===== config.mk =====
export PLATFORM = ihp-sg13g2
export DESIGN_NAME = ldl_job_controller
export DESIGN_NICKNAME = d
export VERILOG_FILES = /design/src/rtl/ldl_pkg.sv /design/src/rtl/ldl_rc_counter.sv /design/src/rtl/ldl_job_controller.sv
export SDC_FILE = /design/constraint.sdc
export NUM_CORES = 1
export LEC_CHECK = 0
export BUFFER_PORTS_ARGS = -buffer_cell sg13g2_buf_2
export CAP_MARGIN = 20
export CORE_ASPECT_RATIO = 0.8
export CORE_MARGIN = 24
export CORE_UTILIZATION = 35
export DETAILED_ROUTE_END_ITERATION = 7
export PLACE_DENSITY = 0.65
export SLEW_MARGIN = 25
export SYNTH_ARGS = -nofsm -noshare
export SYNTH_HDL_FRONTEND = slang
export SYNTH_SLANG_ARGS = --single-unit
export TNS_END_PERCENT = 30

===== constraint.sdc =====
create_clock -name clk -period 1.35 [get_ports clk]
set_clock_uncertainty 0.15 [all_clocks]
set_input_delay 0.135 -clock clk [delete_from_list [all_inputs] [get_ports clk]]
set_output_delay 0.135 -clock clk [all_outputs]
set_load 0.02 [all_outputs]

===== src/rtl/ldl_pkg.sv =====
// Shared types and sizing for the LDL job controller and its row/column counter.
package ldl_pkg;

  localparam int LDL_NUM_ROWS   = 4;
  localparam int LDL_WIDTH      = 32;
  localparam int ROW_ADDR_WIDTH = $clog2(LDL_NUM_ROWS);
  localparam int ROW_SIZE       = LDL_NUM_ROWS * LDL_WIDTH;

  typedef enum logic [3:0] {
    ST_IDLE    = 4'd0,
    ST_LOAD    = 4'd1,
    ST_START   = 4'd2,
    ST_RUN     = 4'd3,
    ST_OUT_D   = 4'd4,
    ST_RD_REQ  = 4'd5,
    ST_RD_WAIT = 4'd6,
    ST_OUT_ROW = 4'd7,
    ST_DONE    = 4'd8
  } ldl_job_state_t;

endpackage


===== src/rtl/ldl_rc_counter.sv =====
// Row/column position counter: full (r,c) walk while loading, row-only walk during readout.
module ldl_rc_counter
  import ldl_pkg::*;
#(
  parameter int NUM_ROWS = LDL_NUM_ROWS,
  parameter int AW       = ROW_ADDR_WIDTH
) (
  input  logic          clk,
  input  logic          rst_n,
  input  logic          clear_i,
  input  logic          inc_i,
  input  logic          col_wrap_i,
  output logic [AW-1:0] r_o,
  output logic [AW-1:0] c_o,
  output logic          last_o
);

  localparam logic [AW-1:0] LAST_IDX = AW'(NUM_ROWS - 1);

  logic [AW-1:0] r_q, r_d;
  logic [AW-1:0] c_q, c_d;

  // NOTE: every always_comb output gets a default first so no path can infer a latch.
  always_comb begin
    r_d = r_q;
    c_d = c_q;
    if (clear_i) begin
      r_d = '0;
      c_d = '0;
    end else if (inc_i) begin
      if (col_wrap_i && (c_q != LAST_IDX)) begin
        c_d = c_q + AW'(1);
      end else begin
        c_d = '0;
        r_d = (r_q == LAST_IDX) ? '0 : r_q + AW'(1);
      end
    end
  end

  // NOTE: state registers use non-blocking assignments so all flops update together at the edge.
  always_ff @(posedge clk or negedge rst_n) begin
    if (!rst_n) begin
      r_q <= '0;
      c_q <= '0;
    end else begin
      r_q <= r_d;
      c_q <= c_d;
    end
  end

  assign r_o    = r_q;
  assign c_o    = c_q;
  assign last_o = (r_q == LAST_IDX) && (!col_wrap_i || (c_q == LAST_IDX));

endmodule


===== src/rtl/ldl_job_controller.sv =====
// Sequences one LDL job: load matrix, run the decomposer, then stream out D and the matrix rows.
module ldl_job_controller
  import ldl_pkg::*;
#(
  parameter int NUM_ROWS = LDL_NUM_ROWS,
  parameter int WIDTH    = LDL_WIDTH
) (
  input  logic                          clk,
  input  logic                          rst,
  input  logic                          job_start,
  input  logic                          in_valid,
  output logic                          in_ready,
  input  logic [WIDTH-1:0]              in_data,
  output logic                          out_valid,
  input  logic                          out_ready,
  output logic [NUM_ROWS*WIDTH-1:0]     out_data,
  output logic                          out_is_d,
  output logic                          busy,
  output logic                          done,
  output logic                          dec_start,
  input  logic                          dec_finished,
  input  logic [NUM_ROWS*WIDTH-1:0]     d_out,
  input  logic [$clog2(NUM_ROWS)-1:0]   dec_row_addr,
  input  logic                          dec_row_addr_ready,
  input  logic [$clog2(NUM_ROWS)-1:0]   dec_write_row_addr,
  input  logic [$clog2(NUM_ROWS)-1:0]   dec_write_col_addr,
  input  logic [WIDTH-1:0]              dec_write_data,
  input  logic                          dec_write_ready,
  output logic [$clog2(NUM_ROWS)-1:0]   row_addr,
  output logic                          row_addr_ready,
  input  logic                          row_valid,
  input  logic [NUM_ROWS*WIDTH-1:0]     row_out,
  output logic [$clog2(NUM_ROWS)-1:0]   write_row_addr,
  output logic [$clog2(NUM_ROWS)-1:0]   write_col_addr,
  output logic [WIDTH-1:0]              write_data,
  output logic                          write_ready
);

  localparam int AW = $clog2(NUM_ROWS);
  localparam int RW = NUM_ROWS * WIDTH;

  ldl_job_state_t state_q, state_d;
  logic [RW-1:0]  row_q, row_d;

  logic          cnt_clear, cnt_inc, cnt_col_wrap, cnt_last;
  logic [AW-1:0] cnt_r, cnt_c;
  logic          dec_owns_ports;

  ldl_rc_counter #(
    .NUM_ROWS (NUM_ROWS),
    .AW       (AW)
  ) u_rc_counter (
    .clk        (clk),
    .rst_n      (rst),
    .clear_i    (cnt_clear),
    .inc_i      (cnt_inc),
    .col_wrap_i (cnt_col_wrap),
    .r_o        (cnt_r),
    .c_o        (cnt_c),
    .last_o     (cnt_last)
  );

  always_comb begin
    state_d      = state_q;
    row_d        = row_q;
    cnt_clear    = 1'b0;
    cnt_inc      = 1'b0;
    cnt_col_wrap = 1'b0;
    case (state_q)
      ST_IDLE: begin
        if (job_start) begin
          state_d   = ST_LOAD;
          cnt_clear = 1'b1;
        end
      end
      ST_LOAD: begin
        cnt_col_wrap = 1'b1;
        if (in_valid) begin
          cnt_inc = 1'b1;
          if (cnt_last) state_d = ST_START;
        end
      end
      ST_START: state_d = ST_RUN;
      ST_RUN: begin
        if (dec_finished) state_d = ST_OUT_D;
      end
      ST_OUT_D: begin
        if (out_ready) begin
          state_d   = ST_RD_REQ;
          cnt_clear = 1'b1;
        end
      end
      ST_RD_REQ: state_d = ST_RD_WAIT;
      ST_RD_WAIT: begin
        if (row_valid) begin
          row_d   = row_out;
          state_d = ST_OUT_ROW;
        end
      end
      ST_OUT_ROW: begin
        if (out_ready) begin
          if (cnt_last) begin
            state_d = ST_DONE;
          end else begin
            cnt_inc = 1'b1;
            state_d = ST_RD_REQ;
          end
        end
      end
      ST_DONE: state_d = ST_IDLE;
      default: state_d = ST_IDLE;
    endcase
  end

  always_ff @(posedge clk or negedge rst) begin
    if (!rst) begin
      state_q <= ST_IDLE;
      row_q   <= '0;
    end else begin
      state_q <= state_d;
      row_q   <= row_d;
    end
  end

  // Decoded purely from registered state so a reset drops every strobe immediately.
  assign in_ready  = (state_q == ST_LOAD);
  assign busy      = (state_q != ST_IDLE);
  assign done      = (state_q == ST_DONE);
  assign dec_start = (state_q == ST_START);
  assign out_valid = (state_q == ST_OUT_D) || (state_q == ST_OUT_ROW);
  assign out_is_d  = (state_q == ST_OUT_D);
  assign out_data  = (state_q == ST_OUT_D)   ? d_out :
                     (state_q == ST_OUT_ROW) ? row_q : '0;

  // The decomposer owns the matrix ports only while it runs; its requests are dropped otherwise.
  assign dec_owns_ports = (state_q == ST_START) || (state_q == ST_RUN);

  assign row_addr       = dec_owns_ports ? dec_row_addr       : cnt_r;
  assign row_addr_ready = dec_owns_ports ? dec_row_addr_ready : (state_q == ST_RD_REQ);
  assign write_row_addr = dec_owns_ports ? dec_write_row_addr : cnt_r;
  assign write_col_addr = dec_owns_ports ? dec_write_col_addr : cnt_c;
  assign write_data     = dec_owns_ports ? dec_write_data     : in_data;
  assign write_ready    = dec_owns_ports ? dec_write_ready    : ((state_q == ST_LOAD) && in_valid);

endmodule


After elaboration in Yosys (flattened, before gate mapping)
Cells that the tools add are included.
Operators by class
  add/subtract/negate cells: 2
  equal/unequal tests: 19
  muxes and demuxes: 32
  reductions and logical operators: 13
Operators with widths (count)
  128-bit two-way mux: 2
  32-bit two-way mux: 1
  4-bit two-way mux: 8
  4-bit case mux with 8 select lines: 1
  2-bit two-way mux: 10
  4-bit by 3-bit equality test with 1-bit output (second input constant): 4
  2-bit != test (second input constant): 8
  4-bit by 2-bit equality test with 1-bit output (second input constant): 2
  1-bit two-way mux: 8
  7-bit AND reduction: 1
  2-bit by 1-bit adder with 2-bit output (second input constant): 2
  2-bit equality test (second input constant): 2
  4-bit by 1-bit equality test with 1-bit output (second input constant): 1
  4-bit equality test (second input constant): 1
  4-bit logical NOT: 1
  1-bit case mux with 2 select lines: 2
  2-bit AND reduction: 2
  4-bit nonzero test: 1
  1-bit logical AND: 3
  1-bit logical OR: 3
  2-bit by 1-bit != test with 1-bit output (second input constant): 1
  2-bit nonzero test: 1
  1-bit logical NOT: 1
Word-level totals
  register bits after elaboration: 136
  input bits: 335
  output and inout port bits: 174

Longest topological paths before layout
  word-level depth: 10
  depth in mapped cells: 8

By module
From an unflattened synthesis, not the netlist that was laid out.
Second synthesis, totals
  cell total of the unflattened synthesis: 687
  area total of the unflattened synthesis: 13724.7 µm²
Modules (own cells, without submodules)
  ldl_job_controller: times used 1, cells each 662, area an instance 13312.8 µm², sequential area each 6466.5 µm²
  ldl_rc_counter: times used 1, cells each 25, area an instance 411.9 µm², sequential area each 196.0 µm²

Least setup slack after synthesis
No wires, ideal clock.
  path kind: register to register
  start point: register state_q[3]
  end point: register row_q[0]
  setup time: 122 ps
  data arrival time: 976 ps
  required time: 1078 ps
  slack: 102 ps
  stages on the path, launching flop included: 7
  cells stage by stage: dfrbpq_1 -> buf_16 -> nand2b_2 -> nor3_2 -> buf_16 -> buf_16 -> mux2_1
On the way
  longest elaborated chain between the ends: 2
Ends and longest elaborated chain
  start: declaration: line ldl_job_controller.sv:42  | ldl_job_state_t state_q, state_d;
  start signal: assignment: line ldl_job_controller.sv:120  | state_q <= state_d;
  4-bit by 3-bit equality test with 1-bit output: line ldl_job_controller.sv:69  | case (state_q)
  2-bit AND reduction (no line)
  end signal: assignment: line ldl_job_controller.sv:121  | row_q <= row_d;
  end: declaration: line ldl_job_controller.sv:43  | logic [RW-1:0] row_q, row_d;
No other way between the ends.
A chain may end at the register's enable or synchronous reset.

Worst setup path in the final report
  start point: register state_q[3]
  end point: output out_data[16]
On the way
  longest elaborated chain between the ends: 3
  elaborated cells between the ends (all ways): 4
  those cells by class: 2 x eq/ne; 2 x mux
Ends and longest elaborated chain
  4-bit by 3-bit equality test with 1-bit output: line ldl_job_controller.sv:133  | (state_q == ST_OUT_ROW) ? row_q : '0;
  128-bit two-way mux: line ldl_job_controller.sv:133
  128-bit two-way mux (*): line ldl_job_controller.sv:132  | assign out_data = (state_q == ST_OUT_D) ? d_out :
  end: declaration: line ldl_job_controller.sv:16  | output logic [NUM_ROWS*WIDTH-1:0] out_data,
Every way passes the cells marked *; elsewhere a longest branch is shown, timed or not.

==> results by group <==
Place
  – Post-DP HPWL: 37200 um
  – Post-Place Cells: roughly 1300
  – Gpl congestion: 0.642
  – Post-DP Area: 0.0186 sq mm
  – Port Buffer Count: just over 500

Clock tree
  – # clock sinks: ~140
  – Root Driver: buf_8
  – CTS H-tree depth: 5
  – CTS Buffer Depth: 3
  – CTS tree: built
  – Worst-path clk slew: 0.03 ns
  – CTS Buf Count: around 50
  – Worst skew pair latency: ~0.37 ns

Setup path
  – Startpoint Class: flop
  – Worst setup EP type: output port
  – Req. time, crit path: 1.07 ns
  – CP Max Fanout: 6
  – Crit path DAT: 1.45 ns
  – RR Startpoint: state_q[3]$_DFFE_PN0P_
  – Worst setup path category: flop to output port
  – Crit path from: state_q[3]$_DFFE_PN0P_

Detailed routing
  – DRT iter0 DRCs: between 400 and 500
  – Router iterations before antenna repair: 4
  – Vias per inst: 5.68
  – Wire per inst: around 35 um
  – Routed wl Metal3: 21400 um
  – Via Count: between 8000 and 9000
  – Metal4 wire length: around 2000 um
  – Top Metal Used: Metal4
  – Metal2 wire length: between 20000 and 30000 um
  – Post-Route WL: 51200 um
  – Drc violations: 0
  – Antenna Nets Post-Route: 0

STA
  – Fin crit period: 1.73 ns
  – Final Hold Fails: 0
  – WHS: 0.0168 ns
  – Slew margin rel.: 0.908
  – Unrepaired setup endpoints after global routing: yes
  – Max Clk Rate: roughly 580 MHz
  – Setup TNS: -47.03 ns
  – Slew @ Worst Pin: ~0.23 ns
  – Pins over their fanout limit: 1
  – Final Max Tran Viols: 0
  – Final setup viols: 177
  – Fin worst setup slack: -0.384 ns
  – Final Cycle Share: 1.28

Global routing
  – Number of global-route vias before repair: 8519
  – Antenna violations before repair: 0
  – First-pass GRT wire length: 69600 um
  – Total Routing Usage GR: 0.103
  – Largest net degree at the start of global routing: 17
  – GRT overflow: 0

Worst hold path
  – Hold Path Class: primary input to asynchronous set/reset pin

Pwr
  – Pleak: about 1200 nW
  – Sequential share of power: 0.338
  – Max VDD drop: 0.0138 V
  – Switch Pwr: just under 8 mW
  – Int Pwr: about 19 mW
  – Pwr Density: between 1000 and 1500 mW/mm^2
  – Sw Ratio: 0.287
  – Clock power frac: 0.187
  – Comb pwr share: 0.475

Yosys
  – Top post-synthesis cells by area: dfrbpq_1, mux2_1, a22oi_1
  – Mux share of post-synthesis cell area: 0.221
  – Simple-Gate Fraction of Synth Area: 0.0335
  – Compound-gate portion of the synthesized area: 0.114
  – Synth cell types: 31
  – Combinational family with the most area after synthesis: multiplexers
  – Sequential share of the synthesized area: 0.488
  – Post-Syn Area: 0.0136 sq mm
  – Top cell type's share of synthesized area: 0.488
  – Syn Nets: a little over 1000
  – Mean Syn Cell Area: between 15 and 20 sq um
  – Synthesis Warnings: 1
  – Main synth FF type: dfrbpq_1
  – Top cell type by total area after synthesis: dfrbpq_1
  – Xor/xnor share of the synthesized area: 0
  – Mapped Cells: around 680
  – Synth Register Bits: ~140

Floorplanning
  – Total die area: between 0.06 and 0.07 sq mm
  – # IOs: 509
  – Core area: 0.0383 sq mm
  – Starting Density: 0.356
  – Core Rows: 46
  – N_taps: 0
  – Die X: 269 um
  – Die height: 225 um

Finish
  – Nets: roughly 1800
  – Post-Route Utilization: 0.640
  – Area Overhead vs Synth: 79.7%
  – Final cell count without fillers: around 1500
  – Diodes inserted: 0
  – Share of cells above drive strength 1: 0.473
  – Fill count: around 1700
  – Fin area: about 0.025 sq mm

Run status
  – Status: complete, but fails checks
  – Failing checks: max-fanout violations, negative setup slack

Flow run
  – Max Cap Viol: 0
[layout by cell type, fill, tap and decap left out, types with 17 or more instances in the layout]
master / instances
buf_1: 34
dlygate4sd3_1: 133
mux2_1: 166
a22oi_1: 131
buf_4: 17
buf_2: 462
inv_1: 123
inv_2: 17
buf_8: 138
buf_16: 42
dfrbpq_1: 133
[path summary, 6_finish.rpt]
path	end	slack [ns]	depth (start not counted)
setup / recovery	out_data[16]	-0.38	8
hold / removal	row_q[74]$_DFFE_PN0P_	0.02	2
setup reg to reg	row_q[38]$_DFFE_PN0P_	-0.02	8
hold reg to reg	row_q[49]$_DFFE_PN0P_	0.17	1
max in group asynchronous	row_q[73]$_DFFE_PN0P_	0.70	3
min in group clk	row_q[49]$_DFFE_PN0P_	0.17	1
[cells in the mapped netlist, types with 3 or more instances]
library cell / n
mux2_1: 166
dfrbpq_1: 136
inv_1: 132
a22oi_1: 131
buf_2: 22
buf_16: 14
buf_8: 14
nand2_1: 9
nor2_1: 7
o21ai_1: 7
a21oi_1: 6
nor3_1: 5
buf_4: 4
nand2b_1: 4
nor2b_1: 4
nand3_1: 3
[critical path, stage by stage, from the launching register on]
cell and delay, ns:
dfrbpq_2 0.18, nand2b_2 0.13, nor3_2 0.18, buf_8 0.14, buf_4 0.11, buf_8 0.08
a22oi_1 0.09, inv_1 0.09, buf_8 0.09
[power groups by stage]
stage                     Clock (mW)  Sequential (mW)  Combinational [mW]
after floorplan                    0             8.70                6.19
after global placement             0             9.10                9.26
after detailed placement           0             9.10                9.39
after CTS                       5.07             9.08                10.6
after global routing            5.26             9.26                13.4
final                           5.02             9.09                12.8
[kinds of logic (layout without fill, tap and decap cells)]
logic type | Yosys count | after routing
buffers and inverters | 188 | 966
AO/OA/AOI/OAI | 145 | 145
flip-flops | 136 | 136
AND/OR/NAND/NOR | 48 | 48
multiplexers | 166 | 166
[routing by layer]
layer / vias to the layer above / GRT usage
Metal3: 263 / 0.161
Metal1: 4055 / -
Metal5: - / 0
Metal2: 3977 / 0.259
Metal4: 0 / 0.00142
[per-stage QoR]
step / worst slack [ns] / power (mW)
after floorplan: 0.102 / 14.9
after global placement: 0.0214 / 18.4
after detailed placement: -0.0246 / 18.5
after CTS: -0.327 / 24.7
after global routing: -0.479 / 28.0
final: -0.384 / 26.9
[state kept, by name, indices dropped and copies added (netlist names)]
signal / cells
row_q: 128
state_q: 4
u_rc_counter.r_o: 2
u_rc_counter.c_o: 2
[area by class of cell]
class                      instances  area (sq um)  share of cell area
timing repair buffer             777         10500               0.429
sequential                       136          6670               0.272
inverter                         132           749              0.0306
multi-input combinational        359          5040               0.206
clock buffer                      49          1500              0.0613
clock inverter                     8          43.5             0.00178
[timing repair]
item | CTS | global route
setup buffers | 7 | 6
hold buffers | 133 | 0
endpoints found under the setup margin | 180 | 278
pin swaps | 15 | 43
hold endpoints to repair | 136 | 0
gates resized for setup | 72 | 130
Note: power is estimated with default switching activity, not from simulation.
